## src/rtl/pwm_pin_control_dt.sv

```systemverilog
// Complementary PWM pin driver with dead-time insertion, per-pin polarity,
// per-pin enables and a latched fault shutdown. One small FSM per channel
// decides which side may be active; a registered output stage applies the
// enables, the polarity and the stop/fault forcing.
//
// Handshake note: this block has no valid/ready interfaces. Every input is
// sampled on each rising clock edge, and every output is a plain registered
// level.
module pwm_pin_control_dt #(
  parameter int                    N_CHANNELS = 3,
  parameter int                    DT_WIDTH   = 16,
  parameter logic [N_CHANNELS-1:0] INVERT_A   = '0,
  parameter logic [N_CHANNELS-1:0] INVERT_B   = '0
) (
  input  logic                    clock,
  input  logic                    reset,
  input  logic [2*N_CHANNELS-1:0] enable_outputs,
  input  logic                    counter_stopped,
  input  logic [N_CHANNELS-1:0]   match_high,
  input  logic [N_CHANNELS-1:0]   match_low,
  input  logic [DT_WIDTH-1:0]     deadtime,
  input  logic                    fault,
  input  logic                    fault_clear,
  output logic [N_CHANNELS-1:0]   out_a,
  output logic [N_CHANNELS-1:0]   out_b,
  output logic                    fault_latched,
  // Debug view of each channel FSM: channel i occupies bits [2i+1:2i]
  output logic [2*N_CHANNELS-1:0] stateDbg
);

  typedef enum logic [1:0] {
    SAFE = 2'd0,
    DEAD = 2'd1,
    A_ON = 2'd2,
    B_ON = 2'd3
  } chanState_t;

  localparam logic [DT_WIDTH-1:0] CNT_ONE = DT_WIDTH'(1);

  // The current edge forces every channel to SAFE. The registered latch
  // keeps the pins off until a clear arrives; the live fault request acts
  // on the very edge it is seen.
  logic shutdown;
  assign shutdown = counter_stopped | fault | fault_latched;

  // Fault latch: set by any fault, cleared only by a clear that is not
  // accompanied by a fault on the same edge
  always_ff @(posedge clock or negedge reset) begin
    if (!reset) begin
      fault_latched <= 1'b0;
    end else if (fault) begin
      fault_latched <= 1'b1;
    end else if (fault_clear) begin
      fault_latched <= 1'b0;
    end
  end

  for (genvar i = 0; i < N_CHANNELS; i++) begin : gChan
    chanState_t          state;
    logic [DT_WIDTH-1:0] cnt;
    logic                target;   // 1 = A side wanted, 0 = B side wanted
    logic                req;
    logic                sideDiffers;
    logic                outA;
    logic                outB;

    assign req = ~match_high[i] & ~match_low[i];

    // SAFE counts as differing from both sides, so leaving SAFE always
    // passes through DEAD when the dead time is non-zero.
    assign sideDiffers = (state == SAFE) |
                         ((state == A_ON) & ~req) |
                         ((state == B_ON) &  req);

    // Channel FSM: side selection with dead-time counting
    always_ff @(posedge clock or negedge reset) begin
      if (!reset) begin
        state  <= SAFE;
        cnt    <= '0;
        target <= 1'b0;
      end else if (shutdown) begin
        state  <= SAFE;
        cnt    <= '0;
      end else begin
        case (state)
          DEAD: begin
            if (cnt > CNT_ONE) begin
              // A request change mid-window restarts the whole window
              if (req != target) begin
                target <= req;
                cnt    <= deadtime;
              end else begin
                cnt    <= cnt - CNT_ONE;
              end
            end else begin
              state <= target ? A_ON : B_ON;
              cnt   <= '0;
            end
          end
          default: begin
            if (sideDiffers) begin
              target <= req;
              if (deadtime == '0) begin
                state <= req ? A_ON : B_ON;
              end else begin
                state <= DEAD;
                cnt   <= deadtime;
              end
            end
          end
        endcase
      end
    end

    // Output stage: one cycle behind the FSM, but stop/fault act at once
    always_ff @(posedge clock or negedge reset) begin
      if (!reset) begin
        outA <= INVERT_A[i];
        outB <= INVERT_B[i];
      end else begin
        outA <= (~shutdown & (state == A_ON) & enable_outputs[2*i])   ^ INVERT_A[i];
        outB <= (~shutdown & (state == B_ON) & enable_outputs[2*i+1]) ^ INVERT_B[i];
      end
    end

    assign out_a[i]          = outA;
    assign out_b[i]          = outB;
    assign stateDbg[2*i +: 2] = state;
  end

endmodule
```

## config.mk

```make
export PLATFORM = ihp-sg13g2
export DESIGN_NAME = pwm_pin_control_dt
export DESIGN_NICKNAME = d
export VERILOG_FILES = /design/src/rtl/pwm_pin_control_dt.sv
export SDC_FILE = /design/constraint.sdc
export NUM_CORES = 1
export LEC_CHECK = 0
export ABC_AREA = 1
export BUFFER_PORTS_ARGS = -buffer_cell sg13g2_buf_2
export CAP_MARGIN = 20
export CORE_MARGIN = 20
export CORE_UTILIZATION = 54
export CTS_BUF_LIST = sg13g2_buf_16
export CTS_CLUSTER_SIZE = 5
export DETAILED_ROUTE_END_ITERATION = 10
export MAX_ROUTING_LAYER = Metal4
export PLACE_DENSITY = 0.78
export SYNTH_ARGS = -nofsm -noshare
export SYNTH_HDL_FRONTEND = slang
export SYNTH_SLANG_ARGS = --single-unit
export TNS_END_PERCENT = 10
```

## constraint.sdc

```tcl
create_clock -name clock -period 1.3 [get_ports clock]
set_input_delay 0.13 -clock clock [delete_from_list [all_inputs] [get_ports clock]]
set_output_delay 0.13 -clock clock [all_outputs]
set_load 0.02 [all_outputs]
```

---- Word-level counts from Yosys, hierarchy flattened ----
Index checks and enable logic that the tools add are counted.
word-level totals
  bits in registers ....................... 64
  input bits .............................. 33
  output and inout bits ................... 13
  word-level logic and storage cells ...... 156
cells by class
  $add $sub $neg .......................... 3
  $lt $le $gt $ge ......................... 3
  equality and inequality tests ........... 24
  mux-type cells .......................... 51
  bitwise gates (word level) .............. 39
  reduce and logical (&&, ||, !) cells .... 20
operator list
  cell                   number
  $mux 16                16
  $gt 16x1->1 const B    3
  $sub 16x1->16 const B  3
  $mux 2                 15
  $and 1x1->1            21
  $mux 1                 20
  $logic_not 16->1       1
  $eq 2x2->1 const B     6
  $ne 2x2->1 const B     6
  $reduce_and 2->1       6
  $reduce_and 4->1       3
  $not 1->1              10
  $ne 3x2->1 const B     3
  $ne 3x3->1 const B     3
  $reduce_bool 3->1      3
  $or 1x1->1             8
  $reduce_bool 2->1      4
  $eq 2x1->1 const B     3
  $logic_not 2->1        3
  $ne 1x1->1             3

---- Logic depth before layout (Yosys ltp) ----
Gate-level depths: netlist of run 1.
  depth in word-level cells ............... 9
  gate-level depth with buffers ........... 12
  depth with buffers taken out ............ 12

---- Worst setup path after synthesis of run 1 ----
OpenSTA, ideal clock, no wires.
  path type ............................... reg-to-reg
  start ................................... register gChan[0].cnt[0]
  end ..................................... register gChan[0].cnt[11]
  arrival time ............................ 1157 ps
  data required time ...................... 1177 ps
  path slack .............................. 21 ps
  stages on the path, launching flop included .. 11
  cell sequence ........................... dfrbpq_1 nor2_2 nand2_2 nor3_2 nand3_1 nand2_2 nand3_1 and2_1 buf_4 nand2_1 o21ai_1
on the way
  longest elaborated chain between the ends .. 5
  elaborated cells on any way between the ends .. 6
  those cells by class .................... add/sub (1); order compare (1); mux (4)
ends and longest elaborated chain
  element                 line  RTL
  start, declared         60    logic [DT_WIDTH-1:0] cnt;
  start signal, assigned  91    cnt <= deadtime;
  start signal, assigned  93    cnt <= cnt - CNT_ONE;
  start signal, assigned  107   cnt <= deadtime;
  $sub 16x1->16           93
  $mux 16                 89    if (req != target) begin
  $mux 16 *               87    if (cnt > CNT_ONE) begin
  $mux 16 *               85    case (state)
  $mux 16 *               81    end else if (shutdown) begin
Every way passes the cells marked *; elsewhere a longest branch is shown, timed or not.
A chain may end at the register's enable or synchronous reset.

---- Worst setup path in the final report of run 1 ----
  start ................................... register gChan[0].cnt[11]
  end ..................................... register gChan[0].cnt[1]
on the way
  longest elaborated chain between the ends .. 4
ends and longest elaborated chain
  element      line
  $gt 16x1->1  87
  $mux 16      87
  $mux 16      85
  $mux 16      81
No other way between the ends.

==> results.txt, run 1 <==
The flow ran to the end, but the final reports show violations. Measured against its own limit, the worst slew margin works out to 91.9%. The time the worst path needs with I/O delays and setup was 1350 ps. The detailed router finished its first iteration with 442 violations. The cell sitting at the root of the clock tree is a sg13g2_buf_16. Static timing analysis puts the maximum clock frequency at 740 MHz. The number of antenna violations at the first check in global routing was 0. The total core area is 14000 µm², and the die area is 25600 µm².

For the number of max-slew violations in the final report, the log shows 0. The max capacitance violation total was 0. The number of logic stages on the critical path including buffering was 10. By startpoint and endpoint, the worst setup path is classified as register to register. For this design the ratio of total power to cell area is 614 nW/µm².

The global-route usage over all layers was 13.3%; the die width was 160 µm. Setup violations remaining at the end of the flow were counted as 15. Summing the sequential cell areas from Yosys gives 40.3% of the chip area.

For this design, the sink count on the clock tree is 64. Together, buffers and inverters on the worst path number 2. The count of buffers added on input and output ports is 45. The number of synthesis warnings was 1; the flip-flop and latch count after synthesis was 64. The initial utilization of the core area, before any placement, comes to 55.5%. The kind of cell with the highest combined delay along the critical path is simple AND/OR/NAND/NOR gates. The sum of net half-perimeters after detailed placement was 14.1 mm; the post-layout instance area was 9830 µm². The die span in y came out at 160 µm. The count of nets left with antenna violations once routing finished came out at 0.

The later pin in the worst-skew pair is clocked with a latency of 210 ps. The clock passes through at most 2 buffers. Dividing the detail-routed via count by the number of cells gives 6.07. The multi-input logic area is 4070 µm². Maximum resistive drop on vdd: 8320 µV. The detailed router placed 4839 vias in this run.

The largest clock skew in the final design was 9.62 ps. Global routing finished with a remaining overflow of 0. The cell with the largest stage delay on the worst path was sg13g2_nand3b_1.

The transition time of the tightest slew-check pin is 203 ps. The number of max-fanout violations in the final report is 1, and the final worst setup slack is -51.6 ps. The cell area that synthesis handed to floorplanning was 7770 µm². The fraction of final layout cells sized beyond drive strength 1 was 16.2%. The tools report the end of the worst register-to-register path as gChan[0].cnt[1].

Along the worst path, the maximum fanout reaches 6. The final reports fail on fanout limit, setup timing. In this run the worst setup path begins at gChan[0].cnt[11]. The worst-case setup slack after placement was -35.0 ps.

Tap insertion was completed with 0 tapcells. For the worst setup path, the data required time is 1380 ps. The pin count of the biggest net entering global routing is 17, and the final estimated routing congestion in global placement is 0.675.

Counting every net in the synthesized netlist gives 670. The wire length per cell was 22.9 µm; the antenna cell count was 0. For this run, the post-layout net count is 832.

The initialized floorplan defines 31 standard-cell rows. Traced cell by cell, the critical path runs through inv_1, nand3b_1, nor2_1, nand3b_1, nand2_2, nand3_1, nand2_2, inv_4, nand2_2, o21ai_1. The reg-to-reg startpoint is gChan[0].cnt[11]. The placed cell area is 8790 µm². Leaving out fill and tap cells, the most frequent cells in the layout are 158 x sg13g2_nand2_1, 97 x sg13g2_buf_1, 78 x sg13g2_inv_1, 78 x sg13g2_o21ai_1, 75 x sg13g2_nor2_1.

The number of global-route vias before repair is 4577. For the worst setup path, the data arrival time is 1430 ps. TritonCTS built the clock tree. Global-route wire length before repair: 28.4 mm. By instance count, the cell type seen most on the critical path is sg13g2_nand2_2. The number of buffers created by CTS came out at 17. After clock tree synthesis, the clock-pin slew on the worst setup and hold paths is 20 ps. Source of the worst hold timing path: fault. The number of failing hold endpoints at the final stage was 0; the final routed wirelength across all metal layers was 18.3 mm.

Setup repair after global routing could not meet its margin everywhere. The analysis attributes to cell leakage a power of 327 nW. After layout, the worst path uses 104% of the clock period. The worst hold path was traced through 2 stages. The worst setup path is captured at a register. The library cell used most frequently in the layout, excluding fill and tap cells, is sg13g2_nand2_1. The run gives -50 ps as the register-to-register path setup slack. For the final routed database, the setup TNS stands at -453 ps. For the top-level port count, the log shows 46. The H-tree depth was 4. The type of the worst min-delay path was input port to register. A synthesized cell averages 12.2 µm². The number of cells produced by synthesis was 637. Compared with the post-synthesis result, the final layout area differs by 26.4%.

The peak per-stage delay on the critical path was 190 ps; the post-route DRC violation count was 0. Total area of sequential cells: 3140 µm². The critical path launch point type is a register. Cells fill 70.2% of the core in the end. The pre-antenna-repair detailed-routing pass consisted of 5 iterations. The worst reg-to-reg path cell count came out at 10. The path with the worst hold slack has its endpoint at fault_latched.

For the number of distinct standard cells referenced by the synthesized netlist, the log shows 28. Fill cells in the final layout number 684.
-- area by class of cell --
| cell class | instances | share of cell area, % |
|---|---|---|
| clock buffer | 17 | 7.85 |
| multi-input combinational | 468 | 41.5 |
| timing repair buffer | 164 | 14.0 |
| inverter | 84 | 4.80 |
| sequential | 64 | 31.9 |
-- sequential cells by signal, summed over array words and instances (netlist names) --
name           flops
gChan.cnt         48
gChan.state        6
gChan.outA         3
gChan.outB         3
gChan.target       3
fault_latched      1
-- synthesized netlist by cell type --
library cell | count | area, µm²
sg13g2_a21o_1 | 2 | 25.4
sg13g2_a21oi_1 | 32 | 290
sg13g2_a22oi_1 | 3 | 32.5
sg13g2_and2_1 | 1 | 9.07
sg13g2_buf_1 | 11 | 79.8
sg13g2_buf_2 | 5 | 45.4
sg13g2_buf_4 | 4 | 58.1
sg13g2_buf_8 | 1 | 23.6
sg13g2_dfrbpq_1 | 64 | 3140
sg13g2_inv_1 | 81 | 441
sg13g2_inv_2 | 2 | 14.5
sg13g2_inv_4 | 1 | 10.9
sg13g2_nand2_1 | 163 | 1180
sg13g2_nand2_2 | 6 | 65.3
sg13g2_nand2b_1 | 5 | 45.4
sg13g2_nand3_1 | 43 | 390
sg13g2_nand3b_1 | 5 | 63.5
sg13g2_nand4_1 | 8 | 87.1
sg13g2_nor2_1 | 85 | 617
sg13g2_nor2_2 | 6 | 65.3
sg13g2_nor2b_1 | 1 | 9.07
sg13g2_nor3_1 | 10 | 90.7
sg13g2_nor3_2 | 2 | 32.7
sg13g2_nor4_1 | 2 | 21.8
sg13g2_o21ai_1 | 78 | 708
sg13g2_or3_1 | 1 | 12.7
sg13g2_xnor2_1 | 12 | 174
sg13g2_xor2_1 | 3 | 43.5
-- how the worst max path moves through the flow --
stage                                   to  slack (ps)
final                      gChan[0].cnt[1]         -50
after global routing      gChan[0].cnt[12]        -100
after CTS                  gChan[0].cnt[1]         -20
after detailed placement  gChan[2].cnt[12]         -30
after global placement     gChan[2].cnt[1]          10
after floorplan           gChan[0].cnt[11]          20
-- metrics by stage --
stage | hold WS [ps] | power, mW | cells
after floorplan | 227 | 3.14 | 637
after global placement | 283 | 3.37 | 761
after detailed placement | 295 | 3.39 | 761
after CTS | 65.9 | 5.99 | 778
after global routing | 58.8 | 6.19 | 797
final | 83.0 | 6.03 | 797
-- power breakdown --
group	internal, mW	switching [mW]	total, mW
logic	0.252	0.400	0.652
clock network	1.88	0.721	2.60
registers	2.74	0.0335	2.78
-- cells by family (layout without fill, tap and decap cells) --
| family | Yosys count | after routing | synth area share, % |
|---|---|---|---|
| AND/OR/NAND/NOR | 338 | 338 | 34.6 |
| XOR/XNOR | 15 | 15 | 2.80 |
| flip-flops | 64 | 64 | 40.3 |
| buffers and inverters | 105 | 265 | 8.66 |
| AO/OA/AOI/OAI | 115 | 115 | 13.6 |
-- per-layer routing --
metal / wire [µm] / track usage (%)
Metal2: 9430 / 25.7
Metal3: 7540 / 13.9
Metal4: 1330 / 0.176
Metal5: 0 / -
-- timing repair --
item                       4_1_cts  5_1_grt
setup endpoints to repair        6       54
resized for setup                2       30
pin swaps                        2        9
hold buffers                     0        0
setup buffers                    0       19
Note: power is estimated with default switching activity, not from simulation.
==> run 2, diff against run 1 <==
--- a/config.mk
+++ b/config.mk
@@ -6,7 +6,7 @@
 export NUM_CORES = 1
 export LEC_CHECK = 0
 export ABC_AREA = 1
-export BUFFER_PORTS_ARGS = -buffer_cell sg13g2_buf_2
+export BUFFER_PORTS_ARGS = -buffer_cell sg13g2_buf_1
 export CAP_MARGIN = 20
 export CORE_MARGIN = 20
 export CORE_UTILIZATION = 54
==> run 2 against run 1 <==
Compared with the run above:
- the run still ends with fanout limit, setup timing unresolved
- worst hold slack lost 3.1 ps
- sequential share of layout area grew 0.12 points
- final area is essentially flat
- first-iteration DRC count shrank 17%
- global-route usage shrank 0.29 points
- core utilization is essentially flat
- non-clock buffer count grew 6
- fmax grew 3.5%
- count of clock-buffer cells in the layout is the same
- combinational power shrank 2%
- sequential power is essentially flat
- critical endpoint is now gChan[0].cnt[7]
- largest cell class unchanged
==> results.txt, run 2 (synthesis gave the netlist of run 1 again) <==
The average via count per standard cell is 6.07 (about the same), and the die width is 160 µm (unchanged). Type of the worst min-delay path: input port to register. The switching share of total power was 19.1% (about the same). The headroom to the max-slew limit was 90.6% (-1.3 points). The library cells used most frequently in the layout, excluding fill and tap cells, are 155 x sg13g2_nand2_1, 146 x sg13g2_buf_1, 78 x sg13g2_o21ai_1, 76 x sg13g2_inv_1, 72 x sg13g2_nor2_1. Total area of sequential cells: 3150 µm² (+0.35%).

The tools report the net switching power as 1.15 mW (-0.25%). TritonCTS built the clock tree. The logs give 4.87 mW (-0.18%) for the design internal power and 0 (unchanged) for the antenna cell count. The tools report the starting utilization of the core area as 55.5% (unchanged). The depth of the worst hold-timing path is 3 (+1). The tools report the data required time of the critical path as 1380 ps (about the same). The max capacitance violation total came out at 0 (unchanged). The total vias in the final route was 4876 (+0.76%). In the final layout, the registers with the most flip-flops are gChan.cnt (48), gChan.state (6). The final cycle utilization of the critical path is 100% (-3.5 points), and the final cell utilization of the core is 70.1% (about the same). The total number of clock tree sinks was 64 (unchanged); the maximum clock frequency was 766 MHz (+3.5%).

The post-route DRC violation count was 0 (unchanged); the setup violation total in the final timing report was 3 (-12). For the number of buffers created by CTS, the log shows 17 (unchanged). The run finished, with violations left. In this run the clock root is driven by a sg13g2_buf_16. The number of max-slew violations in the final report was 0 (unchanged); the total congestion overflow was 0 (unchanged).

The worst reg-to-reg path cell count came out at 10 (unchanged). Area added between synthesis and finish: 26.3% (about the same). The checks that failed: fanout limit, setup timing. The peak per-stage delay on the critical path is 190 ps (about the same). The number of global-route vias before repair was 4615 (+0.83%). The logs give 18.1 mm (-1.3%) for the final routed wirelength across all metal layers and 0 (unchanged) for the post-detailed-route count of antenna-violating nets.

The worst hold path begins at enable_outputs[4]. Power per standard cell area: 613 nW/µm² (-0.16%). The transition time of the tightest slew-check pin was 235 ps (+32.9 ps).

The largest individual stage delay along the critical path comes from the cell sg13g2_dfrbpq_2. STA classifies the critical path endpoint as a register. The logs give 332 nW (+1.4%) for the leakage power and 0 (unchanged) for the tapcell count. Clock transition at the registers of the reported paths: 20 ps (about the same).

The wire length per cell was 22.5 µm (-2.0%); the detailed router's first-iteration violation count was 365 (-17%). The number of buffer cells added on primary ports is 45 (unchanged). Ranked by flip-flop count, first place goes to gChan.cnt. The net count of the finished layout was 838 (+0.72%); the Metal2 layer wirelength in the final routing was 9.23 mm (-2.1%).

Setup repair after global routing could not meet its margin everywhere. The logs give -5.99 ps (+45.6 ps) for the final worst setup slack and 0 (unchanged) for the number of antenna violations at the first check in global routing. The post-layout total power came out at 6.02 mW (-0.19%).

For the number of iterations in the first detailed-routing pass, the log shows 4 (-1). The critical path class was register to register. Critical path launch point type: a register.

The global-route usage over all layers is 13.0% (-0.29 points), and the number of failing hold endpoints at the final stage is 0 (unchanged). The final estimated routing congestion in global placement is 0.676 (+0.13%), and the number of flip-flops under the largest register name is 48 (unchanged). Number of placement rows: 31 (unchanged).

The library cell used most frequently in the layout, excluding fill and tap cells, is sg13g2_nand2_1. The time the worst path needs with I/O delays and setup was 1310 ps (-45.6 ps); the post-route setup TNS was -8.63 ps (+445 ps). The tools report the hold path endpoint as gChan[2].outA. The sequential group share of total power came out at 46.2% (+0.2 points). The fraction of final layout cells sized beyond drive strength 1 was 12.1% (-4.1 points). The total core area came out at 14000 µm² (unchanged).

The run gives 1390 ps (-40 ps) as the worst path arrival time. For the H-tree depth, the log shows 4 (unchanged). The critical path goes through inv_4, nand3b_1, buf_2, nor2_2, nand3b_1, nand2_2, nand3_1, and2_2, nand2_2, o21ai_1. The tools report the maximum count of clock buffers along a single path as 2 (unchanged). The run gives 1 (unchanged) as the number of max-fanout violations in the final report.

The length of routed Metal3 wiring was 7.54 mm (about the same); the worst-skew pair later-pin latency was 210 ps (about the same). The sum of net half-perimeters after detailed placement was 14.0 mm (-1.2%); the multi-input logic area was 4080 µm² (+0.18%). The die area was 25600 µm² (unchanged). The startpoint identified for the worst register-to-register timing path is gChan[0].cnt[10].

The die span in y was 160 µm (unchanged); the combinational fraction of design power was 10.6% (-0.2 points). The post-layout instance area is 9820 µm² (about the same), and the fill cell total of the finished layout is 662 (-3.2%). The endpoint identified for the worst register-to-register timing path is gChan[0].cnt[7]. For the worst-case setup slack after placement, the log shows -62.9 ps (-27.9 ps). The cts-stage hold buffer count is 0 (unchanged), and the critical-path maximum fanout is 5 (-1). The maximum resistive drop on vdd was 12400 µV (+49%). The total Metal4 wirelength after detailed routing is 1.28 mm (-3.5%), and the power share of the clock group is 43.2% (about the same). The run gives 5.06 ps (-4.56 ps) as the largest clock skew in the final design. For the placed cell area, the log shows 8770 µm² (-0.29%). The tools report the top-level port count as 46 (unchanged). Global-route wire length before repair: 28.2 mm (-0.86%). Pin count of the biggest net entering global routing: 17 (unchanged). The run gives -6 ps (+50 ps) as the register-to-register path setup slack.
## run 2: worst max-delay path by stage
stage,start,endpoint,slack (ps),cells past startpoint
floorplan,gChan[0].cnt[0],gChan[0].cnt[11],20,10
global placement,match_high[2],gChan[2].cnt[6],-3,11
detailed placement,match_high[1],gChan[1].cnt[8],-60,11
CTS,gChan[0].cnt[10],gChan[0].cnt[7],10,10
global route,gChan[0].cnt[11],gChan[0].cnt[6],-90,10
finish,gChan[0].cnt[10],gChan[0].cnt[7],-6,10
## run 2: cell type report
type,count,area share [%]
flip-flops and latches,64,32.1
repair buffers,170,13.7
clock buffers,17,7.85
multi-input cells,468,41.5
inverters,84,4.88
## run 2: timing repair
action                     4_1_cts  5_1_grt
gates resized for setup          3       46
gates cloned                     0        0
setup endpoints to repair       16       54
pin swaps                        2       16
setup buffers                    3       15
## run 2: power by group through the flow
stage / Clock, mW / Combinational, mW / Sequential [mW]
2_1_floorplan: 0 / 0.354 / 2.79
3_3_place_gp: 0 / 0.563 / 2.79
3_5_place_dp: 0 / 0.580 / 2.79
4_1_cts: 2.61 / 0.593 / 2.77
5_1_grt: 2.69 / 0.708 / 2.78
6_report: 2.60 / 0.641 / 2.78
## run 2: metal layers
metal / part of all wire [%] / global-route usage (%) / up-vias
Metal4: 7.1 / 0.335 / 0
Metal2: 51 / 24.7 / 2213
Metal3: 42 / 13.8 / 239
Metal5: 0 / - / -
Metal1: - / - / 2424
## run 2: critical path, delay by kind of cell, from the launching register on
family / cells / cell delay [ps]
buf+inv: 2 / 160
compound gates: 1 / 60
flops: 1 / 190
simple gates: 7 / 750
## run 2: stage by stage
step | instances | hold WS (ps)
4_1_cts | 789 | 69.9
3_5_place_dp | 769 | 287
3_3_place_gp | 769 | 284
5_1_grt | 803 | 84.2
2_1_floorplan | 637 | 227
6_report | 803 | 79.9
==> run 3, diff against run 2 <==
--- a/config.mk
+++ b/config.mk
@@ -5,12 +5,13 @@
 export SDC_FILE = /design/constraint.sdc
 export NUM_CORES = 1
 export LEC_CHECK = 0
-export ABC_AREA = 1
+export ABC_AREA = 0
 export BUFFER_PORTS_ARGS = -buffer_cell sg13g2_buf_1
 export CAP_MARGIN = 20
 export CORE_MARGIN = 20
 export CORE_UTILIZATION = 54
 export CTS_BUF_LIST = sg13g2_buf_16
+export CTS_CLUSTER_DIAMETER = 40
 export CTS_CLUSTER_SIZE = 5
 export DETAILED_ROUTE_END_ITERATION = 10
 export MAX_ROUTING_LAYER = Metal4
==> run 3 against run 2 <==
Compared with the run above:
- the run still ends with fanout limit, setup timing unresolved
- combinational power is 0.6% lower
- largest cell class unchanged
- critical endpoint is now gChan[1].cnt[10]
- global-route usage up 0.67 points
- sequential share of layout area decreased by 0.36 points
==> results.txt, run 3 <==
The run finished, with violations left. The checks that failed: fanout limit, setup timing. In the post-synthesis netlist, the cell with the most instances is sg13g2_o21ai_1. The largest registers in the layout are gChan.cnt (48), gChan.state (6). The family with the most delay on the worst path was simple AND/OR/NAND/NOR gates. The buffering stage count on the worst path with inverters included works out to 3 (+1). Number of buffer cells added on primary ports: 45 (unchanged). For the total congestion overflow, the log shows 0 (unchanged). The logs give 39.5% (-0.81 points) for the sequential area share after synthesis and 46 (unchanged) for the top-level port count. The number of flip-flops under the largest register name came out at 48 (unchanged). Area added between synthesis and finish: 24.8%.

The run gives 25.5% (+0.79 points) as the Metal2 usage. TritonCTS built the clock tree. The placed cell area came out at 8930 µm² (+1.8%). Final routed wirelength across all metal layers: 19.0 mm (+5.4%). The number of antenna violations at the first check in global routing is 0 (unchanged).

Busiest layer in global routing: Metal2. For the starting utilization of the core area, the log shows 56.0% (+0.47 points). The worst-skew pair later-pin latency was 220 ps (about the same); the worst reg-to-reg path cell count was 9 (-1). The final cycle utilization of the critical path is 103% (+2.4 points), and the H-tree depth is 4 (unchanged). The die width was 161 µm (+0.77%); the worst path arrival time was 1410 ps (+20 ps).

The Metal3 track demand over resource in global routing is 15.0% (+1.1 points), and the post-layout instance area is 9900 µm² (+0.78%). Critical path class: register to register. In the post-synthesis netlist, the biggest area contributors are sg13g2_dfrbpq_1 40%, sg13g2_o21ai_1 11%, sg13g2_a21oi_1 5.7%, sg13g2_nor2_1 4.6%, sg13g2_nand2_1 3.8%. The tree is rooted in a sg13g2_buf_16. By count the netlist is led by 98 x sg13g2_o21ai_1, 64 x sg13g2_dfrbpq_1, 50 x sg13g2_a21oi_1, 50 x sg13g2_nor2_1, 42 x sg13g2_nand2_1.

The tools report the headroom to the max-slew limit as 88.8% (-1.9 points). The number of max-fanout violations in the final report was 1 (unchanged); the top-area cell type share of the netlist area was 39.5% (-0.81 points). The worst setup path is launched from a register. The logs give 14.5 mm (+3.8%) for the sum of net half-perimeters after detailed placement and 0.654 (-3.2%) for the final estimated routing congestion in global placement. The Metal4 track demand over resource in global routing is 0.298% (-0.037 points), and the time the worst path needs with I/O delays and setup is 1340 ps (+31.2 ps). The run gives 26000 µm² (+1.5%) as the die area. The total placed cells including tap cells was 693 (-9.9%). The pin count of the biggest net entering global routing is 17 (unchanged), and the antenna cell count is 0 (unchanged). Of all cell types, the one taking the most synthesized area is sg13g2_dfrbpq_1.

Die span in y: 161 µm (+0.77%). The top cell types in the final layout, fill and taps aside, are 164 x sg13g2_buf_1, 98 x sg13g2_o21ai_1, 62 x sg13g2_dfrbpq_1, 49 x sg13g2_nor2_1, 48 x sg13g2_a21oi_1. Clock transition at the registers of the reported paths: 20 ps (about the same). The run gives 7930 µm² (+2.1%) as the netlist area before placement. For this design, the slowest cell found on the critical path is sg13g2_dfrbpq_2. Maximum count of clock buffers along a single path: 2 (unchanged). The post-route DRC violation count was 0 (unchanged); the setup violation total in the final timing report was 11 (+8).

The flip-flop and latch count after synthesis works out to 64 (unchanged). The logs give 0 (unchanged) for the number of max-slew violations in the final report and 337 nW (+1.7%) for the leakage power. The fraction of final layout cells sized beyond drive strength 1 is 11.5% (-0.62 points). For the net count of the finished layout, the log shows 759 (-9.4%).

The critical-path maximum fanout was 4 (-1). The per-instance average area after synthesis came out at 14.3 µm² (+17%). The maximum clock frequency is 748 MHz (-2.3%), and the data required time of the critical path is 1380 ps (about the same). The maximum resistive drop on vdd is 9110 µV (-26%). Among all flip-flop cells after synthesis, the most frequent one is sg13g2_dfrbpq_1.

Transition time of the tightest slew-check pin: 282 ps (+46.5 ps). The final worst setup slack is -37.2 ps (-31.2 ps). Setup repair after global routing could not meet its margin everywhere. STA classifies the critical path endpoint as a register.

Non-filler instance count after layout: 724 (-9.8%). The logs give 4 (unchanged) for the number of iterations in the first detailed-routing pass and 17 (unchanged) for the number of buffers created by CTS. The tools report the total number of clock tree sinks as 64 (unchanged).

The number of logic stages on the critical path including buffering came out at 9 (-1). The power per standard cell area is 606 nW/µm² (-1.1%), and the number of cells produced by synthesis is 554 (-13%). The wire length per cell is 26.3 µm (+17%). The global-route wire length before repair was 29.4 mm (+4.5%); the cts-stage hold buffer count was 0 (unchanged). Ranked by flip-flop count, first place goes to gChan.cnt. The number of synthesis warnings came out at 1 (unchanged).

The depth of the worst hold-timing path was 3 (unchanged). Leaving out fill and tap cells, the most frequent cell in the layout is sg13g2_buf_1. The tools report the total vias in the final route as 4856 (-0.41%). For the number of failing hold endpoints at the final stage, the log shows 0 (unchanged).

The number of global-route vias before repair was 4609 (-0.13%); the total core area was 14200 µm² (+1.2%). The peak per-stage delay on the critical path was 190 ps (about the same); the detailed router's first-iteration violation count was 259 (-29%). The run gives 12.1 ps (+7.01 ps) as the largest clock skew in the final design. The average via count per standard cell was 6.71 (+10%). The most numerous cell type found on the critical path is sg13g2_buf_1. The type of the worst min-delay path is input port to register. The signal on the critical path passes through nor3_2, buf_2, buf_1, nand3_1, buf_1, nor2_1, nor2b_1, a21oi_1, o21ai_1.

The logs give 0 (unchanged) for the max capacitance violation total and 587 (-12%) for the net count of the mapped netlist. The global-route usage over all layers came out at 13.7% (+0.67 points). Number of distinct standard cells referenced by the synthesized netlist: 35 (+25%).

The tapcell count was 0 (unchanged); the post-detailed-route count of antenna-violating nets was 0 (unchanged). Number of placement rows: 31 (unchanged).
[run 3: final timing paths]
| kind | end | start | slack, ps |
|---|---|---|---|
| setup / recovery | gChan[1].cnt[10] | gChan[1].cnt[4] | -40 |
| hold / removal | gChan[2].outA | enable_outputs[4] | 70 |
| setup reg to reg | gChan[1].cnt[10] | gChan[1].cnt[4] | -40 |
| hold reg to reg | gChan[0].cnt[10] | gChan[0].cnt[10] | 310 |
| max in group asynchronous | gChan[1].cnt[13] | reset | 550 |
| min in group asynchronous | gChan[1].cnt[9] | reset | 200 |
[run 3: repair_timing]
action / 4_1_cts / 5_1_grt
endpoints found under the setup margin: 9 / 48
setup buffers: 1 / 13
pin swaps: 2 / 24
gates resized for setup: 2 / 22
[run 3: final cells by class]
cell class,instances,area [µm²]
sequential,64,3140
timing repair buffer,199,1670
clock buffer,17,771
fill,665,4270
multi-input combinational,420,4190
inverter,24,131
[run 3: worst min-delay path: stages]
cell and delay, ps:
sg13g2_buf_1 50, sg13g2_inv_1 30, sg13g2_nor4_1 40
[run 3: metal layers]
layer / routed length (µm) / part of all wire [%]
Metal2: 9440 / 50
Metal3: 8330 / 44
Metal5: 0 / 0
Metal4: 1270 / 6.7
[run 3: logic make-up (layout without fill, tap and decap cells)]
family,count (synthesis),in the layout,share of synthesized area [%]
mux,7,7,1.60
xor+xnor,8,8,1.46
buf+inv,70,240,8.55
flops,64,64,39.5
simple gates,226,226,26.9
compound gates,179,179,21.9
[run 3: power by group]
part	internal [mW]	switching (mW)
clock	1.88	0.709
combinational	0.265	0.372
sequential	2.74	0.0349
total	4.88	1.12
[run 3: per-stage QoR]
stage	setup TNS [ps]	hold slack, ps	total power, mW	worst slack [ps]	utilization [%]
2_1_floorplan	0	219	3.13	32.0	-
3_3_place_gp	-5460	289	3.35	-166	62.9
3_5_place_dp	-6030	289	3.37	-177	63.0
4_1_cts	0	57.7	5.97	4.95	68.6
5_1_grt	-919	51.4	6.16	-138	69.8
6_report	-147	68.4	6.00	-37.2	69.8
